[src/rtl/slot_game_ctrl_pkg.sv]
// Shared types and widths for the slot-machine game sequencer.
package slot_pkg;

  localparam int SYM_W    = 2;
  localparam int CREDIT_W = 10;
  localparam int PAY_W    = 6;

  typedef enum logic [2:0] {
    IDLE   = 3'd0,
    RUN3   = 3'd1,
    RUN2   = 3'd2,
    RUN1   = 3'd3,
    EVAL   = 3'd4,
    PAYOUT = 3'd5
  } state_t;

  // Bet cycles 1 -> 2 -> 3 -> 1.
  function automatic logic [1:0] next_bet(input logic [1:0] b);
    return (b == 2'd3) ? 2'd1 : b + 2'd1;
  endfunction

  // Reels stop in order 0, 1, 2; after the last stop the spin is evaluated.
  function automatic state_t next_run_state(input state_t s);
    case (s)
      RUN3:    return RUN2;
      RUN2:    return RUN1;
      default: return EVAL;
    endcase
  endfunction

endpackage

[src/rtl/slot_game_ctrl_if.sv]
// Player/display bundle of the slot-machine sequencer: buttons and frame tick in, game state out.
interface slot_game_ctrl_if;
  import slot_pkg::*;

  // No valid/ready here: buttons are synchronous levels acted on at their rising
  // edge, frame_tick is a one-cycle pulse, and every output is a registered level.
  logic                frame_tick;
  logic                btn_bet;
  logic                btn_spin;
  logic                btn_cashout;
  logic [CREDIT_W-1:0] credit;
  logic [1:0]          bet;
  logic [SYM_W-1:0]    reel0;
  logic [SYM_W-1:0]    reel1;
  logic [SYM_W-1:0]    reel2;
  logic [2:0]          reel_run;
  logic                stop;
  logic                win;
  logic [PAY_W-1:0]    payout;
  logic [2:0]          state_o;

  modport master (
    output frame_tick, btn_bet, btn_spin, btn_cashout,
    input  credit, bet, reel0, reel1, reel2, reel_run, stop, win, payout, state_o
  );

  modport slave (
    input  frame_tick, btn_bet, btn_spin, btn_cashout,
    output credit, bet, reel0, reel1, reel2, reel_run, stop, win, payout, state_o
  );

endinterface

[src/rtl/slot_game_ctrl_reel_stepper.sv]
// One reel: a symbol register advanced once every PERIOD frame ticks while running.
module reel_stepper
  import slot_pkg::*;
#(
  parameter int PERIOD = 4
) (
  input  logic             clk,
  input  logic             rst,
  input  logic             clear,
  input  logic             run,
  input  logic             frame_tick,
  output logic [SYM_W-1:0] sym
);

  localparam int CNT_W = (PERIOD > 1) ? $clog2(PERIOD) : 1;
  localparam logic [CNT_W-1:0] LAST = CNT_W'(PERIOD - 1);

  logic [CNT_W-1:0] cnt;

  // clear only restarts the period; the symbol carries over from the previous spin.
  always_ff @(posedge clk or posedge rst) begin
    if (rst) begin
      cnt <= '0;
      sym <= '0;
    end else if (clear) begin
      cnt <= '0;
    end else if (run && frame_tick) begin
      if (cnt == LAST) begin
        cnt <= '0;
        sym <= sym + SYM_W'(1);
      end else begin
        cnt <= cnt + CNT_W'(1);
      end
    end
  end

endmodule

[src/rtl/slot_game_ctrl.sv]
// Slot-machine game sequencer: credit/bet, spin timing, staggered reel stops, win evaluation, payout.
module slot_game_ctrl
  import slot_pkg::*;
#(
  parameter int START_CREDIT = 100,
  parameter int MAX_CREDIT   = 999,
  parameter int SPIN_FRAMES  = 90,
  parameter int STOP_GAP     = 30,
  parameter int STEP_FRAMES  = 4,
  parameter int PAY_TRIPLE   = 10,
  parameter int PAY_PAIR     = 2
) (
  input logic        clk,
  input logic        rst,
  slot_game_ctrl_if.slave bus
);

  localparam int FC_MAX = (SPIN_FRAMES > STOP_GAP) ? SPIN_FRAMES : STOP_GAP;
  localparam int FC_W   = $clog2(FC_MAX + 1);

  localparam logic [FC_W-1:0]     SPIN_LIM    = FC_W'(SPIN_FRAMES);
  localparam logic [FC_W-1:0]     GAP_LIM     = FC_W'(STOP_GAP);
  localparam logic [CREDIT_W-1:0] CREDIT_INIT = CREDIT_W'(START_CREDIT);
  localparam logic [CREDIT_W-1:0] CREDIT_MAX  = CREDIT_W'(MAX_CREDIT);
  localparam logic [CREDIT_W-1:0] CREDIT_ONE  = CREDIT_W'(1);
  localparam logic [PAY_W-1:0]    TRIPLE_K    = PAY_W'(PAY_TRIPLE);
  localparam logic [PAY_W-1:0]    PAIR_K      = PAY_W'(PAY_PAIR);
  localparam logic [PAY_W-1:0]    PAY_ONE     = PAY_W'(1);

  state_t              state, state_d;
  logic [CREDIT_W-1:0] credit, credit_d;
  logic [1:0]          bet, bet_d;
  logic [2:0]          run, run_d;
  logic                win, win_d;
  logic [PAY_W-1:0]    payout, payout_d;
  logic [PAY_W-1:0]    remain, remain_d;
  logic [FC_W-1:0]     fcnt, fcnt_d;
  logic [FC_W-1:0]     fcnt_inc;
  logic [FC_W-1:0]     stage_lim;
  logic [PAY_W-1:0]    pay;
  logic                clear_steps;
  logic [SYM_W-1:0]    reel [3];

  // Button edge detect, bit order {cashout, spin, bet}.
  logic [2:0] btn_r, btn_prev, btn_edge;
  logic       bet_edge, spin_edge, cash_edge;

  always_ff @(posedge clk or posedge rst) begin
    if (rst) begin
      btn_r    <= '0;
      btn_prev <= '0;
    end else begin
      btn_r    <= {bus.btn_cashout, bus.btn_spin, bus.btn_bet};
      btn_prev <= btn_r;
    end
  end

  assign btn_edge  = btn_r & ~btn_prev;
  assign bet_edge  = btn_edge[0];
  assign spin_edge = btn_edge[1];
  assign cash_edge = btn_edge[2];

  always_ff @(posedge clk or posedge rst) begin
    if (rst) begin
      state  <= IDLE;
      credit <= CREDIT_INIT;
      bet    <= 2'd1;
      run    <= '0;
      win    <= 1'b0;
      payout <= '0;
      remain <= '0;
      fcnt   <= '0;
    end else begin
      state  <= state_d;
      credit <= credit_d;
      bet    <= bet_d;
      run    <= run_d;
      win    <= win_d;
      payout <= payout_d;
      remain <= remain_d;
      fcnt   <= fcnt_d;
    end
  end

  always_comb begin
    state_d     = state;
    credit_d    = credit;
    bet_d       = bet;
    run_d       = run;
    win_d       = win;
    payout_d    = payout;
    remain_d    = remain;
    fcnt_d      = fcnt;
    clear_steps = 1'b0;
    pay         = '0;
    fcnt_inc    = fcnt + FC_W'(1);
    stage_lim   = (state == RUN3) ? SPIN_LIM : GAP_LIM;

    case (state)
      IDLE: begin
        // A rejected spin still swallows any bet/cashout edge of the same cycle.
        if (spin_edge) begin
          if (credit >= CREDIT_W'(bet)) begin
            credit_d    = credit - CREDIT_W'(bet);
            win_d       = 1'b0;
            payout_d    = '0;
            run_d       = 3'b111;
            fcnt_d      = '0;
            clear_steps = 1'b1;
            state_d     = RUN3;
          end
        end else if (cash_edge) begin
          credit_d = '0;
        end else if (bet_edge) begin
          bet_d = next_bet(bet);
        end
      end

      RUN3, RUN2, RUN1: begin
        if (bus.frame_tick) fcnt_d = fcnt_inc;
        // A tick on the exit cycle still steps the reel: the stepper sees run high this cycle.
        if (spin_edge || (bus.frame_tick && fcnt_inc == stage_lim)) begin
          fcnt_d  = '0;
          run_d   = {run[1:0], 1'b0};
          state_d = next_run_state(state);
        end
      end

      EVAL: begin
        if (reel[0] == reel[1] && reel[1] == reel[2]) begin
          pay = PAY_W'(bet) * TRIPLE_K;
        end else if (reel[0] == reel[1] || reel[1] == reel[2]) begin
          pay = PAY_W'(bet) * PAIR_K;
        end
        payout_d = pay;
        remain_d = pay;
        win_d    = (pay != '0);
        state_d  = (pay != '0) ? PAYOUT : IDLE;
      end

      PAYOUT: begin
        // Reaching the ceiling ends the payout; the unpaid remainder is dropped.
        if (remain == '0 || credit >= CREDIT_MAX) begin
          state_d = IDLE;
        end else if (bus.frame_tick) begin
          credit_d = credit + CREDIT_ONE;
          remain_d = remain - PAY_ONE;
          if (remain_d == '0 || credit_d == CREDIT_MAX) state_d = IDLE;
        end
      end

      default: state_d = IDLE;
    endcase
  end

  for (genvar k = 0; k < 3; k++) begin : g_reel
    reel_stepper #(
      .PERIOD(STEP_FRAMES + k)
    ) u_reel (
      .clk       (clk),
      .rst       (rst),
      .clear     (clear_steps),
      .run       (run[k]),
      .frame_tick(bus.frame_tick),
      .sym       (reel[k])
    );
  end

  assign bus.credit   = credit;
  assign bus.bet      = bet;
  assign bus.reel0    = reel[0];
  assign bus.reel1    = reel[1];
  assign bus.reel2    = reel[2];
  assign bus.reel_run = run;
  assign bus.stop     = ~|run;
  assign bus.win      = win;
  assign bus.payout   = payout;
  assign bus.state_o  = state;

endmodule

[src/flat_wrapper.sv]
// flat-port wrapper written by rule: the top's interface ports become plain ports
module slot_game_ctrl_flat import slot_pkg::*;
#(
  parameter int START_CREDIT = 100,
  parameter int MAX_CREDIT   = 999,
  parameter int SPIN_FRAMES  = 90,
  parameter int STOP_GAP     = 30,
  parameter int STEP_FRAMES  = 4,
  parameter int PAY_TRIPLE   = 10,
  parameter int PAY_PAIR     = 2
)
  (clk, rst, bus_frame_tick, bus_btn_bet, bus_btn_spin, bus_btn_cashout, bus_credit, bus_bet, bus_reel0, bus_reel1, bus_reel2, bus_reel_run, bus_stop, bus_win, bus_payout, bus_state_o);
  slot_game_ctrl_if bus_i ();
  input logic clk;
  input logic rst;
  input wire logic [$bits(bus_i.frame_tick)-1:0] bus_frame_tick;
  input wire logic [$bits(bus_i.btn_bet)-1:0] bus_btn_bet;
  input wire logic [$bits(bus_i.btn_spin)-1:0] bus_btn_spin;
  input wire logic [$bits(bus_i.btn_cashout)-1:0] bus_btn_cashout;
  output wire logic [$bits(bus_i.credit)-1:0] bus_credit;
  output wire logic [$bits(bus_i.bet)-1:0] bus_bet;
  output wire logic [$bits(bus_i.reel0)-1:0] bus_reel0;
  output wire logic [$bits(bus_i.reel1)-1:0] bus_reel1;
  output wire logic [$bits(bus_i.reel2)-1:0] bus_reel2;
  output wire logic [$bits(bus_i.reel_run)-1:0] bus_reel_run;
  output wire logic [$bits(bus_i.stop)-1:0] bus_stop;
  output wire logic [$bits(bus_i.win)-1:0] bus_win;
  output wire logic [$bits(bus_i.payout)-1:0] bus_payout;
  output wire logic [$bits(bus_i.state_o)-1:0] bus_state_o;
  assign bus_i.frame_tick = bus_frame_tick;
  assign bus_i.btn_bet = bus_btn_bet;
  assign bus_i.btn_spin = bus_btn_spin;
  assign bus_i.btn_cashout = bus_btn_cashout;
  assign bus_credit = bus_i.credit;
  assign bus_bet = bus_i.bet;
  assign bus_reel0 = bus_i.reel0;
  assign bus_reel1 = bus_i.reel1;
  assign bus_reel2 = bus_i.reel2;
  assign bus_reel_run = bus_i.reel_run;
  assign bus_stop = bus_i.stop;
  assign bus_win = bus_i.win;
  assign bus_payout = bus_i.payout;
  assign bus_state_o = bus_i.state_o;
  slot_game_ctrl #(.START_CREDIT(START_CREDIT), .MAX_CREDIT(MAX_CREDIT), .SPIN_FRAMES(SPIN_FRAMES), .STOP_GAP(STOP_GAP), .STEP_FRAMES(STEP_FRAMES), .PAY_TRIPLE(PAY_TRIPLE), .PAY_PAIR(PAY_PAIR)) u_core (.clk(clk), .rst(rst), .bus(bus_i));
endmodule
[config.mk]
export PLATFORM = asap7
export DESIGN_NAME = slot_game_ctrl_flat
export DESIGN_NICKNAME = d
export VERILOG_FILES = /design/src/rtl/slot_game_ctrl_pkg.sv /design/src/rtl/slot_game_ctrl_if.sv /design/src/rtl/slot_game_ctrl_reel_stepper.sv /design/src/rtl/slot_game_ctrl.sv /design/src/flat_wrapper.sv
export SDC_FILE = /design/constraint.sdc
export NUM_CORES = 1
export LEC_CHECK = 0
export ABC_AREA = 1
export BUFFER_PORTS_ARGS = -buffer_cell BUFx2_ASAP7_75t_R
export CAP_MARGIN = 40
export CORE_UTILIZATION = 40
export CORNER = TC
export CTS_CLUSTER_DIAMETER = 10
export DETAILED_ROUTE_END_ITERATION = 16
export PLACE_DENSITY = 0.66
export REMOVE_ABC_BUFFERS = 1
export SKIP_CTS_REPAIR_TIMING = 1
export SYNTH_ARGS = -nofsm -noshare
export SYNTH_HDL_FRONTEND = slang
export SYNTH_SLANG_ARGS = --single-unit
export TNS_END_PERCENT = 30
[constraint.sdc]
# times in ps, capacitances in fF
create_clock -name clk -period 1170 [get_ports clk]
set_input_delay 117 -clock clk [delete_from_list [all_inputs] [get_ports clk]]
set_output_delay 117 -clock clk [all_outputs]
set_load 5 [all_outputs]
==> results of run 1 <==
## logic make-up (layout without fill, tap and decap cells)
kind of cell / Yosys count / count (layout) / share of synthesized area [%]
and+or+nand+nor: 143 / 143 / 26.42
AOI/OAI and AO/OA: 98 / 98 / 18.45
buffers and inverters: 92 / 118 / 10.13
DFF: 56 / 56 / 36.95
xor gates and xnor gates: 27 / 27 / 7.538
other: 2 / 58 / 0.1523
adders and majority gates: 1 / 1 / 0.3553
## metal layers
metal | routed length (um) | vias to the layer above
M6 | 0 | 0
M7 | 0 | -
M3 | 502 | 137
M2 | 375 | 2030
M1 | - | 1431
M5 | 27 | 0
M4 | 60 | 31
## how the worst min path moves through the flow
stage                                        end  slack, ps  cells past startpoint                 startpoint
floorplan           u_core.btn_prev[0]$_DFF_PP0_         49                      1  u_core.btn_r[0]$_DFF_PP0_
global placement    u_core.btn_prev[2]$_DFF_PP0_         51                      1  u_core.btn_r[2]$_DFF_PP0_
detailed placement  u_core.btn_prev[2]$_DFF_PP0_         51                      1  u_core.btn_r[2]$_DFF_PP0_
CTS                    u_core.btn_r[2]$_DFF_PP0_         47                      1            bus_btn_cashout
global route           u_core.btn_r[2]$_DFF_PP0_         44                      1            bus_btn_cashout
finish                 u_core.btn_r[2]$_DFF_PP0_         47                      1            bus_btn_cashout
## sequential cells by signal, indices dropped and copies added, names as in the netlist
name	flops
u_core.btn_prev	3
u_core.btn_r	3
u_core.bus.bet	2
u_core.bus.credit	10
u_core.bus.payout	4
u_core.bus.reel_run	3
u_core.bus.state_o	3
u_core.bus.win	1
u_core.fcnt	7
u_core.g_reel.u_reel.cnt	8
u_core.g_reel.u_reel.sym	6
u_core.remain	6
## power by group
| group | switching, mW | total (mW) | internal (mW) |
|---|---|---|---|
| logic | 0.131 | 0.227 | 0.0958 |
| clock network | 0.0199 | 0.0292 | 0.00932 |
| registers | 0.0310 | 0.110 | 0.0788 |
| total | 0.182 | 0.366 | 0.184 |
## layout by cell type, fill, tap and decap left out, drive strengths merged, types with 12 or more instances in the layout
| master | instances |
|---|---|
| NAND3 | 12 |
| TIEHI | 56 |
| NAND2 | 46 |
| OAI21 | 32 |
| INV | 75 |
| AND3 | 19 |
| AO21 | 28 |
| XOR2 | 21 |
| AOI21 | 14 |
| DFFASRHQN | 56 |
| BUF | 42 |
| NOR2 | 38 |
## cells in the mapped netlist, drive strengths merged
cell type / n
OA211: 2
CKINVDC: 1
NOR2: 38
OAI22: 1
OR2: 3
NOR3: 6
XNOR2: 6
AOI21: 14
NAND3: 12
AO22: 2
INV: 72
OA21: 11
TIEHI: 1
AO32: 5
AOI22: 3
AND3: 19
AO21: 28
OR4: 3
BUF: 19
FA: 1
DFFASRHQN: 56
XOR2: 21
NAND2: 46
AND2: 9
AND4: 3
OR3: 4
OAI21: 32
TIELO: 1
## per-stage QoR
step | instances | instance area (um^2)
after floorplan | 456 | 58.00
after global placement | 580 | 63.22
after detailed placement | 580 | 63.22
after CTS | 588 | 64.01
after global routing | 589 | 64.44
final | 589 | 64.44
## worst reg2reg max path: cells and delay by family (launching register included)
| kind | cells | stage delay (ps) |
|---|---|---|
| AND/OR/NAND/NOR | 7 | 168 |
| flip-flops | 1 | 91 |
| buffers and inverters | 2 | 49 |
| AO/OA/AOI/OAI | 1 | 49 |
| adder cells (fa/ha/maj) | 1 | 45 |
| XOR/XNOR | 1 | 36 |
## cell type report
class,count,area (um^2)
fillers,758,77.33
multi-input cells,269,30.31
flip-flops and latches,56,21.23
inverters,73,3.937
repair buffers,37,3.076
well taps,88,2.566
tie cells,58,2.537
clock buffers,5,0.5103
clock inverters,3,0.2770
==> results.yml, run 1 <==
run_status:
  status: "complete, no violations"
layout:
  final_nets: 507
  drive_gt1_share_pct: 25.15
  area_growth_syn_to_layout_pct: 12.18
  n_antenna_cell: 0
  fin_util_pct: 45.45
global_route:
  grt_max_degree: 57
  grt_overflow_total: 0
  grt_pass1_vias: 3510
  grt_pass1_wl_um: 1649
  busiest_layer: "M2"
  use_m2_pct: 14.57
  grt_use_m4_pct: 1.695
  grt_use_total_pct: 6.511
  grt_util_m3_pct: 13.35
setup_path:
  cp_max_fo: 9
  max_stage_delay_ps: 91
  r2r_cells: 12
  cp_cell_sequence: "INVx1 > NOR2x1 > FAx1 > NOR2x2 > NAND2x2 > NOR2x2 > NAND3x2 > INVx1 > AO21x1 > NAND2x1 > NOR2x1 > XOR2x2"
  path_depth: 12
  critPathKind: "reg2reg"
  critPathArrivalTime_ps: 500
  slowest_stage: "DFFASRHQNx1"
  worst_setup_path_endpoint: "u_core.g_reel[2].u_reel.sym[1]$_DFFE_PP0P_"
  start_kind: "flip-flop"
  end_kind: "flip-flop"
  timing.rr.end: "u_core.g_reel[2].u_reel.sym[1]$_DFFE_PP0P_"
  required_ps: 1220
  worstSetupStartpoint: "u_core.bus.credit[0]$_DFFE_PP0P_"
  reg2reg_slack_ps: 720
  crit_buf_inv: 2
  rr_startpoint: "u_core.bus.credit[0]$_DFFE_PP0P_"
  crit_family: "simple AND/OR/NAND/NOR gates"
sta:
  worst_slack_ps: 719.9
  fin_crit_sh_pct: 38.47
  tightest_slew_ps: 140.1
  slew_headroom_pct: 56.21
  rsz0062_at_grt: "no"
  hold_viol: 0
  hold_ws_ps: 47.39
  finalSetupViolCount: 0
  slew_violations: 0
  finalSetupTns_ps: 0
  skew_ps: 5.862
  max_freq_mhz: 2222
  layout_min_cycle_time_ps: 450.1
floorplan:
  start_util_pct: 40.52
  dieArea_um2: 195.5
  rows: 44
  die_x_um: 13.98
  core-area_um2: 141.8
  io_pins: 38
  die_h_um: 13.98
detailed_routing:
  wirelength_um: 965
  via_count: 3629
  vias_per_cell: 6.161
  drt_iter0_drc: 87
  drc: 0
  wl_per_cell_um: 1.638
  dr.pass1.iters: 3
  drt.antenna.violating_nets: 0
logic_synthesis:
  postSynthAreaPerCell_um2: 0.1371
  yosysSeqAreaShare_pct: 36.95
  ys_warn_count: 1
  synth_area_um2: 57.45
  yosys.area.top_type: "DFFASRHQNx1"
  synthTopCellsByArea: "DFFASRHQNx1 37%, OAI21x1 6.5%, NAND2x1 6.4%"
  synth_top_area_share_pct: 36.95
  synth-seq-cells: 56
  netlist_instances: 419
  yosysUniqueCellTypes: 43
clocking:
  clockBufferDepth: 2
  cts_made_buffers: 5
  clock-sinks: 56
  clk_latency_ps: 64
  cts_tree: "done"
  clk_pin_slew_ps: 35
  cts_root_buffer: "BUFx4"
  ctsHtreeMaxLevel: 2
place:
  pre_cts_slack_ps: 725.3
  routabilityCongestion: 0.5192
  dp_hpwl_um: 742.9
  portBuffers: 35
power_and_ir_drop:
  power_density_nw_per_um2: 5681
  p_leak_nw: 43.77
  fin_total_pwr_mw: 0.3661
  peakVddDrop_mv: 1.282
job:
  cap_violations: 0
hold_path:
  hp-class: "in2reg"
No activity file was read; power rests on OpenSTA's default activity.
==> inputs of run 2 (changes only) <==
clock period = 460 ps   (was 1170 ps; I/O delays follow)
==> results.yml, run 2 (synthesis results as in run 1) <==
run_status:
  status: "complete, no violations"
power_and_ir_drop:
  power.share.switching_pct: 49.10
  p_leak_nw: 43.97
  p_clk_share_pct: 8.4
  comb_power_share_pct: 61.9
  seqPwrFrac_pct: 29.7
  p_int_mw: 0.4765
  switchingPower_mw: 0.4597
  power_density_nw_per_um2: 14470
  peakVddDrop_mv: 3.079
clocking:
  cts_tree: "done"
  ctsHtreeMaxLevel: 2
  clockBufferDepth: 2
  clk_latency_ps: 62
  cts_root_buffer: "BUFx4"
  cts_made_buffers: 5
  clock-sinks: 56
  clk_pin_slew_ps: 32
sta:
  slew_headroom_pct: 52.49
  fin_crit_sh_pct: 88.46
  finalSetupTns_ps: 0
  max_freq_mhz: 2458
  tightest_slew_ps: 152.0
  finalSetupViolCount: 0
  worst_slack_ps: 53.09
  rsz0062_at_grt: "no"
  skew_ps: 4.532
  layout_min_cycle_time_ps: 406.9
  hold_viol: 0
  slew_violations: 0
setup_path:
  max_stage_delay_ps: 67
  required_ps: 506
  crit_family: "simple AND/OR/NAND/NOR gates"
  crit_buf_inv: 3
  critPathKind: "reg2reg"
  path_depth: 13
  slowest_stage: "DFFASRHQNx1"
  cp_max_fo: 9
  r2r_cells: 13
  end_kind: "flip-flop"
  critPathArrivalTime_ps: 452
  start_kind: "flip-flop"
  cp_cell_sequence: "INVx1 > NOR2x1 > FAx1 > NOR2x2 > NAND2x2 > NOR2x2 > NAND3x2 > INVx1 > AO21x1 > INVx4 > NOR2x1 > NAND2x1 > XOR2x2"
detailed_routing:
  via_count: 3677
  drc: 0
  dr.pass1.iters: 4
  wirelength_um: 962
  drt_iter0_drc: 78
  wl_per_cell_um: 1.614
  drt.antenna.violating_nets: 0
  vias_per_cell: 6.169
global_route:
  grt_pass1_wl_um: 1625
  grt_max_degree: 33
  grt_pass1_vias: 3486
  grt_use_total_pct: 6.402
  grt_overflow_total: 0
layout:
  final_common_cell: "INVx1"
  final_nets: 514
  top_register: "u_core.bus.credit"
  n_antenna_cell: 0
  largest_register_ffs: 10
  area_growth_syn_to_layout_pct: 12.64
  reg_top3: "u_core.bus.credit x10, u_core.g_reel.u_reel.cnt x8, u_core.fcnt x7"
  drive_gt1_share_pct: 26.18
  final_cell_mix: "60 x INVx1, 56 x DFFASRHQNx1, 56 x TIEHIx1, 42 x NAND2x1, 41 x BUFx2"
place:
  portBuffers: 35
  pre_cts_slack_ps: 57.79
  routabilityCongestion: 0.5240
  dp_hpwl_um: 754.7
floorplan:
  core-area_um2: 141.8
  die_x_um: 13.98
  io_pins: 38
  die_h_um: 13.98
  rows: 44
  dieArea_um2: 195.5
  start_util_pct: 40.52
hold_path:
  hp-class: "in2async"
job:
  cap_violations: 0
==> run 2: cell types whose count changed in the layout (fill, tap and decap cells not counted) <==
cell,before,now
BUFx3,1,3
BUFx10,0,1
BUFx24,1,0
INVx5,3,1
INVx4,1,2
BUFx2,35,41
==> run 2: stage by stage <==
step	total power [mW]	std cells	hold WS (ps)	utilization, %	area [um^2]
2_1_floorplan	0.7752	456	35.62	-	58.00
4_1_cts	0.9440	590	-22.25	45.33	64.27
3_5_place_dp	0.8646	582	51.49	44.71	63.39
3_3_place_gp	0.8588	582	51.09	44.71	63.39
5_1_grt	0.9784	596	9.162	45.64	64.71
6_report	0.9363	596	12.92	45.64	64.71
==> run 2: worst register-to-register path, stage by stage (launching register included) <==
cell and delay [ps]:
DFFASRHQNx1 67, INVx1 24, NOR2x1 18, FAx1 42, NOR2x2 32, NAND2x2 21, NOR2x2 19, NAND3x2 24
INVx1 14, AO21x1 48, INVx4 24, NOR2x1 19, NAND2x1 15, XOR2x2 23
==> run 2: final cells by class <==
class	count	area, um^2
fill	737	77.07
multi-input combinational	269	30.31
sequential	56	21.23
inverter	73	3.937
timing repair buffer	44	3.251
tap	88	2.566
tie	58	2.537
clock buffer	6	0.7144
clock inverter	2	0.1604
==> run 2: worst paths after layout <==
kind | startpoint | endpoint | slack (ps)
max | u_core.bus.credit[0]$_DFFE_PP0P_ | u_core.g_reel[0].u_reel.sym[1]$_DFFE_PP0P_ | 53
min | rst | u_core.g_reel[2].u_reel.sym[1]$_DFFE_PP0P_ | 13
max reg2reg | u_core.bus.credit[0]$_DFFE_PP0P_ | u_core.g_reel[0].u_reel.sym[1]$_DFFE_PP0P_ | 53
min reg2reg | u_core.btn_r[2]$_DFF_PP0_ | u_core.btn_prev[2]$_DFF_PP0_ | 48
max in group asynchronous | rst | u_core.btn_prev[0]$_DFF_PP0_ | 336
min in group clk | bus_btn_cashout | u_core.btn_r[2]$_DFF_PP0_ | 13
==> run 2: layer usage <==
metal	wire length, um	vias up	track usage, %	share of wire (%)
M7	0	-	0	0
M6	0	0	0	0
M5	20	0	1.386	2.1
M4	63	27	2.165	6.5
M3	507	133	13.38	53
M2	370	2072	14.07	38
M1	-	1445	-	-
==> run 2: power groups by stage <==
stage	Sequential, mW	Clock, mW	Combinational, mW
2_1_floorplan	0.276	0	0.499
6_report	0.278	0.0788	0.580
3_3_place_gp	0.281	0	0.577
4_1_cts	0.278	0.0821	0.584
5_1_grt	0.283	0.0869	0.609
3_5_place_dp	0.282	0	0.582
==> inputs of run 3 (changes only) <==
BUFFER_PORTS_ARGS = unset   (was -buffer_cell BUFx2_ASAP7_75t_R)
DONT_BUFFER_PORTS = 1   (was unset)
PLACE_DENSITY = 0.64   (was 0.66)
==> results.yml, run 3 (synthesis results as in run 1) <==
clocking:
  clk_latency_ps: 63
  cts_root_buffer: "BUFx4"
  ctsHtreeMaxLevel: 2
  clk_pin_slew_ps: 32
  clock-sinks: 56
  clockBufferDepth: 2
  cts_tree: "done"
  cts_made_buffers: 5
global_route:
  grt_pass1_wl_um: 1652
  grt_use_total_pct: 6.591
  grt_pass1_vias: 3430
  grt_overflow_total: 0
  grt_max_degree: 31
setup_path:
  cp_cell_sequence: "INVx1 > NOR2x1 > FAx1 > NOR2x2 > NAND2x2 > NOR2x2 > NAND3x2 > OAI21x1 > AOI21x1 > OAI21x1 > NAND2x2 > OAI21x1"
  max_stage_delay_ps: 67
  end_kind: "flip-flop"
  start_kind: "flip-flop"
  cp_max_fo: 7
  critPathArrivalTime_ps: 462
  slowest_stage: "DFFASRHQNx1"
  crit_family: "simple AND/OR/NAND/NOR gates"
  required_ps: 516
  critPathKind: "reg2reg"
  crit_top_cell: "OAI21x1"
  crit_buf_inv: 1
sta:
  hold_ws_ps: 3.021
  finalSetupViolCount: 0
  tightest_slew_ps: 141.3
  slew_headroom_pct: 55.84
  layout_min_cycle_time_ps: 405.4
  rsz0062_at_grt: "no"
  worst_slack_ps: 54.60
  finalSetupTns_ps: 0
  max_freq_mhz: 2467
  hold_viol: 0
  skew_ps: 4.914
  slew_violations: 0
  fin_crit_sh_pct: 88.13
layout:
  n_antenna_cell: 0
  fin_util_pct: 44.26
  largest_register_ffs: 10
  multi_input_area_um2: 30.31
  final_nets: 486
  finalNonFillerCells: 568
  reg_top3: "u_core.bus.credit x10, u_core.g_reel.u_reel.cnt x8, u_core.fcnt x7"
  seq_area_um2: 21.23
  final_common_cell: "INVx1"
  nFillCells: 688
  top_register: "u_core.bus.credit"
  drive_gt1_share_pct: 21.88
  area_growth_syn_to_layout_pct: 9.239
  final_area_um2: 62.75
  final_cell_mix: "60 x INVx1, 56 x DFFASRHQNx1, 56 x TIEHIx1, 42 x NAND2x1, 32 x OAI21x1"
place:
  portBuffers: 0
  dp_hpwl_um: 777.3
  routabilityCongestion: 0.5263
  pre_cts_slack_ps: 59.53
  dp.cells: 549
  placed_cell_area_um2: 61.02
detailed_routing:
  wl_per_cell_um: 1.780
  wirelength_um: 1011
  via_count: 3604
  dr.pass1.iters: 4
  vias_per_cell: 6.345
  drt_iter0_drc: 73
  drt.antenna.violating_nets: 0
  drc: 0
floorplan:
  core-area_um2: 141.8
  dieArea_um2: 195.5
  die_x_um: 13.98
  rows: 44
  die_h_um: 13.98
  io_pins: 38
  start_util_pct: 40.52
power_and_ir_drop:
  p_leak_nw: 41.49
  seqPwrFrac_pct: 30.4
  power.share.switching_pct: 50.26
  switchingPower_mw: 0.4585
  p_clk_share_pct: 9.1
  fin_total_pwr_mw: 0.9122
  power_density_nw_per_um2: 14540
  p_int_mw: 0.4537
  peakVddDrop_mv: 3.552
  comb_power_share_pct: 60.5
job:
  cap_violations: 0
run_status:
  status: "complete, no violations"
hold_path:
  hp-class: "in2reg"
==> run 3: cell types whose count changed in the layout (fill, tap and decap cells not counted), sizes merged <==
| cell | delta |
|---|---|
| BUF | -28 |
==> run 3: final timing paths <==
| path | slack, ps | startpoint | cells past startpoint | end |
|---|---|---|---|---|
| worst max-delay path | 55 | u_core.bus.credit[0]$_DFFE_PP0P_ | 12 | u_core.fcnt[6]$_DFFE_PP0P_ |
| worst min-delay path | 3 | bus_frame_tick | 3 | u_core.fcnt[4]$_DFFE_PP0P_ |
| worst max register to register | 55 | u_core.bus.credit[0]$_DFFE_PP0P_ | 12 | u_core.fcnt[6]$_DFFE_PP0P_ |
| worst min register to register | 51 | u_core.btn_r[2]$_DFF_PP0_ | 1 | u_core.btn_prev[2]$_DFF_PP0_ |
| max in group asynchronous | 343 | rst | 3 | u_core.fcnt[5]$_DFFE_PP0P_ |
| min in group asynchronous | 10 | rst | 2 | u_core.g_reel[1].u_reel.sym[0]$_DFFE_PP0P_ |
==> run 3: power groups by stage <==
| stage | Clock [mW] | Sequential [mW] | Combinational, mW |
|---|---|---|---|
| floorplan | 0 | 0.276 | 0.499 |
| global placement | 0 | 0.281 | 0.547 |
| detailed placement | 0 | 0.283 | 0.552 |
| CTS | 0.0853 | 0.278 | 0.554 |
| global route | 0.0885 | 0.283 | 0.579 |
| finish | 0.0826 | 0.278 | 0.552 |
==> run 3: routing by layer <==
metal,part of all wire (%),GRT usage (%),wire length (um),vias to the layer above
M5,3.3,1.663,33,0
M2,34,13.87,348,2000
M1,-,-,-,1388
M7,0,0,0,-
M3,52,13.68,529,185
M4,10,2.798,101,31
M6,0,0,0,0
==> run 3: layout make-up <==
class                           count  area share [%]
Multi-Input combinational cell    269           48.30
Sequential cell                    56           33.83
Inverter                           73           6.273
Tap cell                           88           4.089
Tie cell                           58           4.043
Timing Repair Buffer               16           1.975
Clock buffer                        6           1.138
Clock inverter                      2          0.3485
==> run 3: tightest hold or removal path: cells and delay by family <==
kind / cells / cell delay [ps]
AND/OR/NAND/NOR: 3 / 38
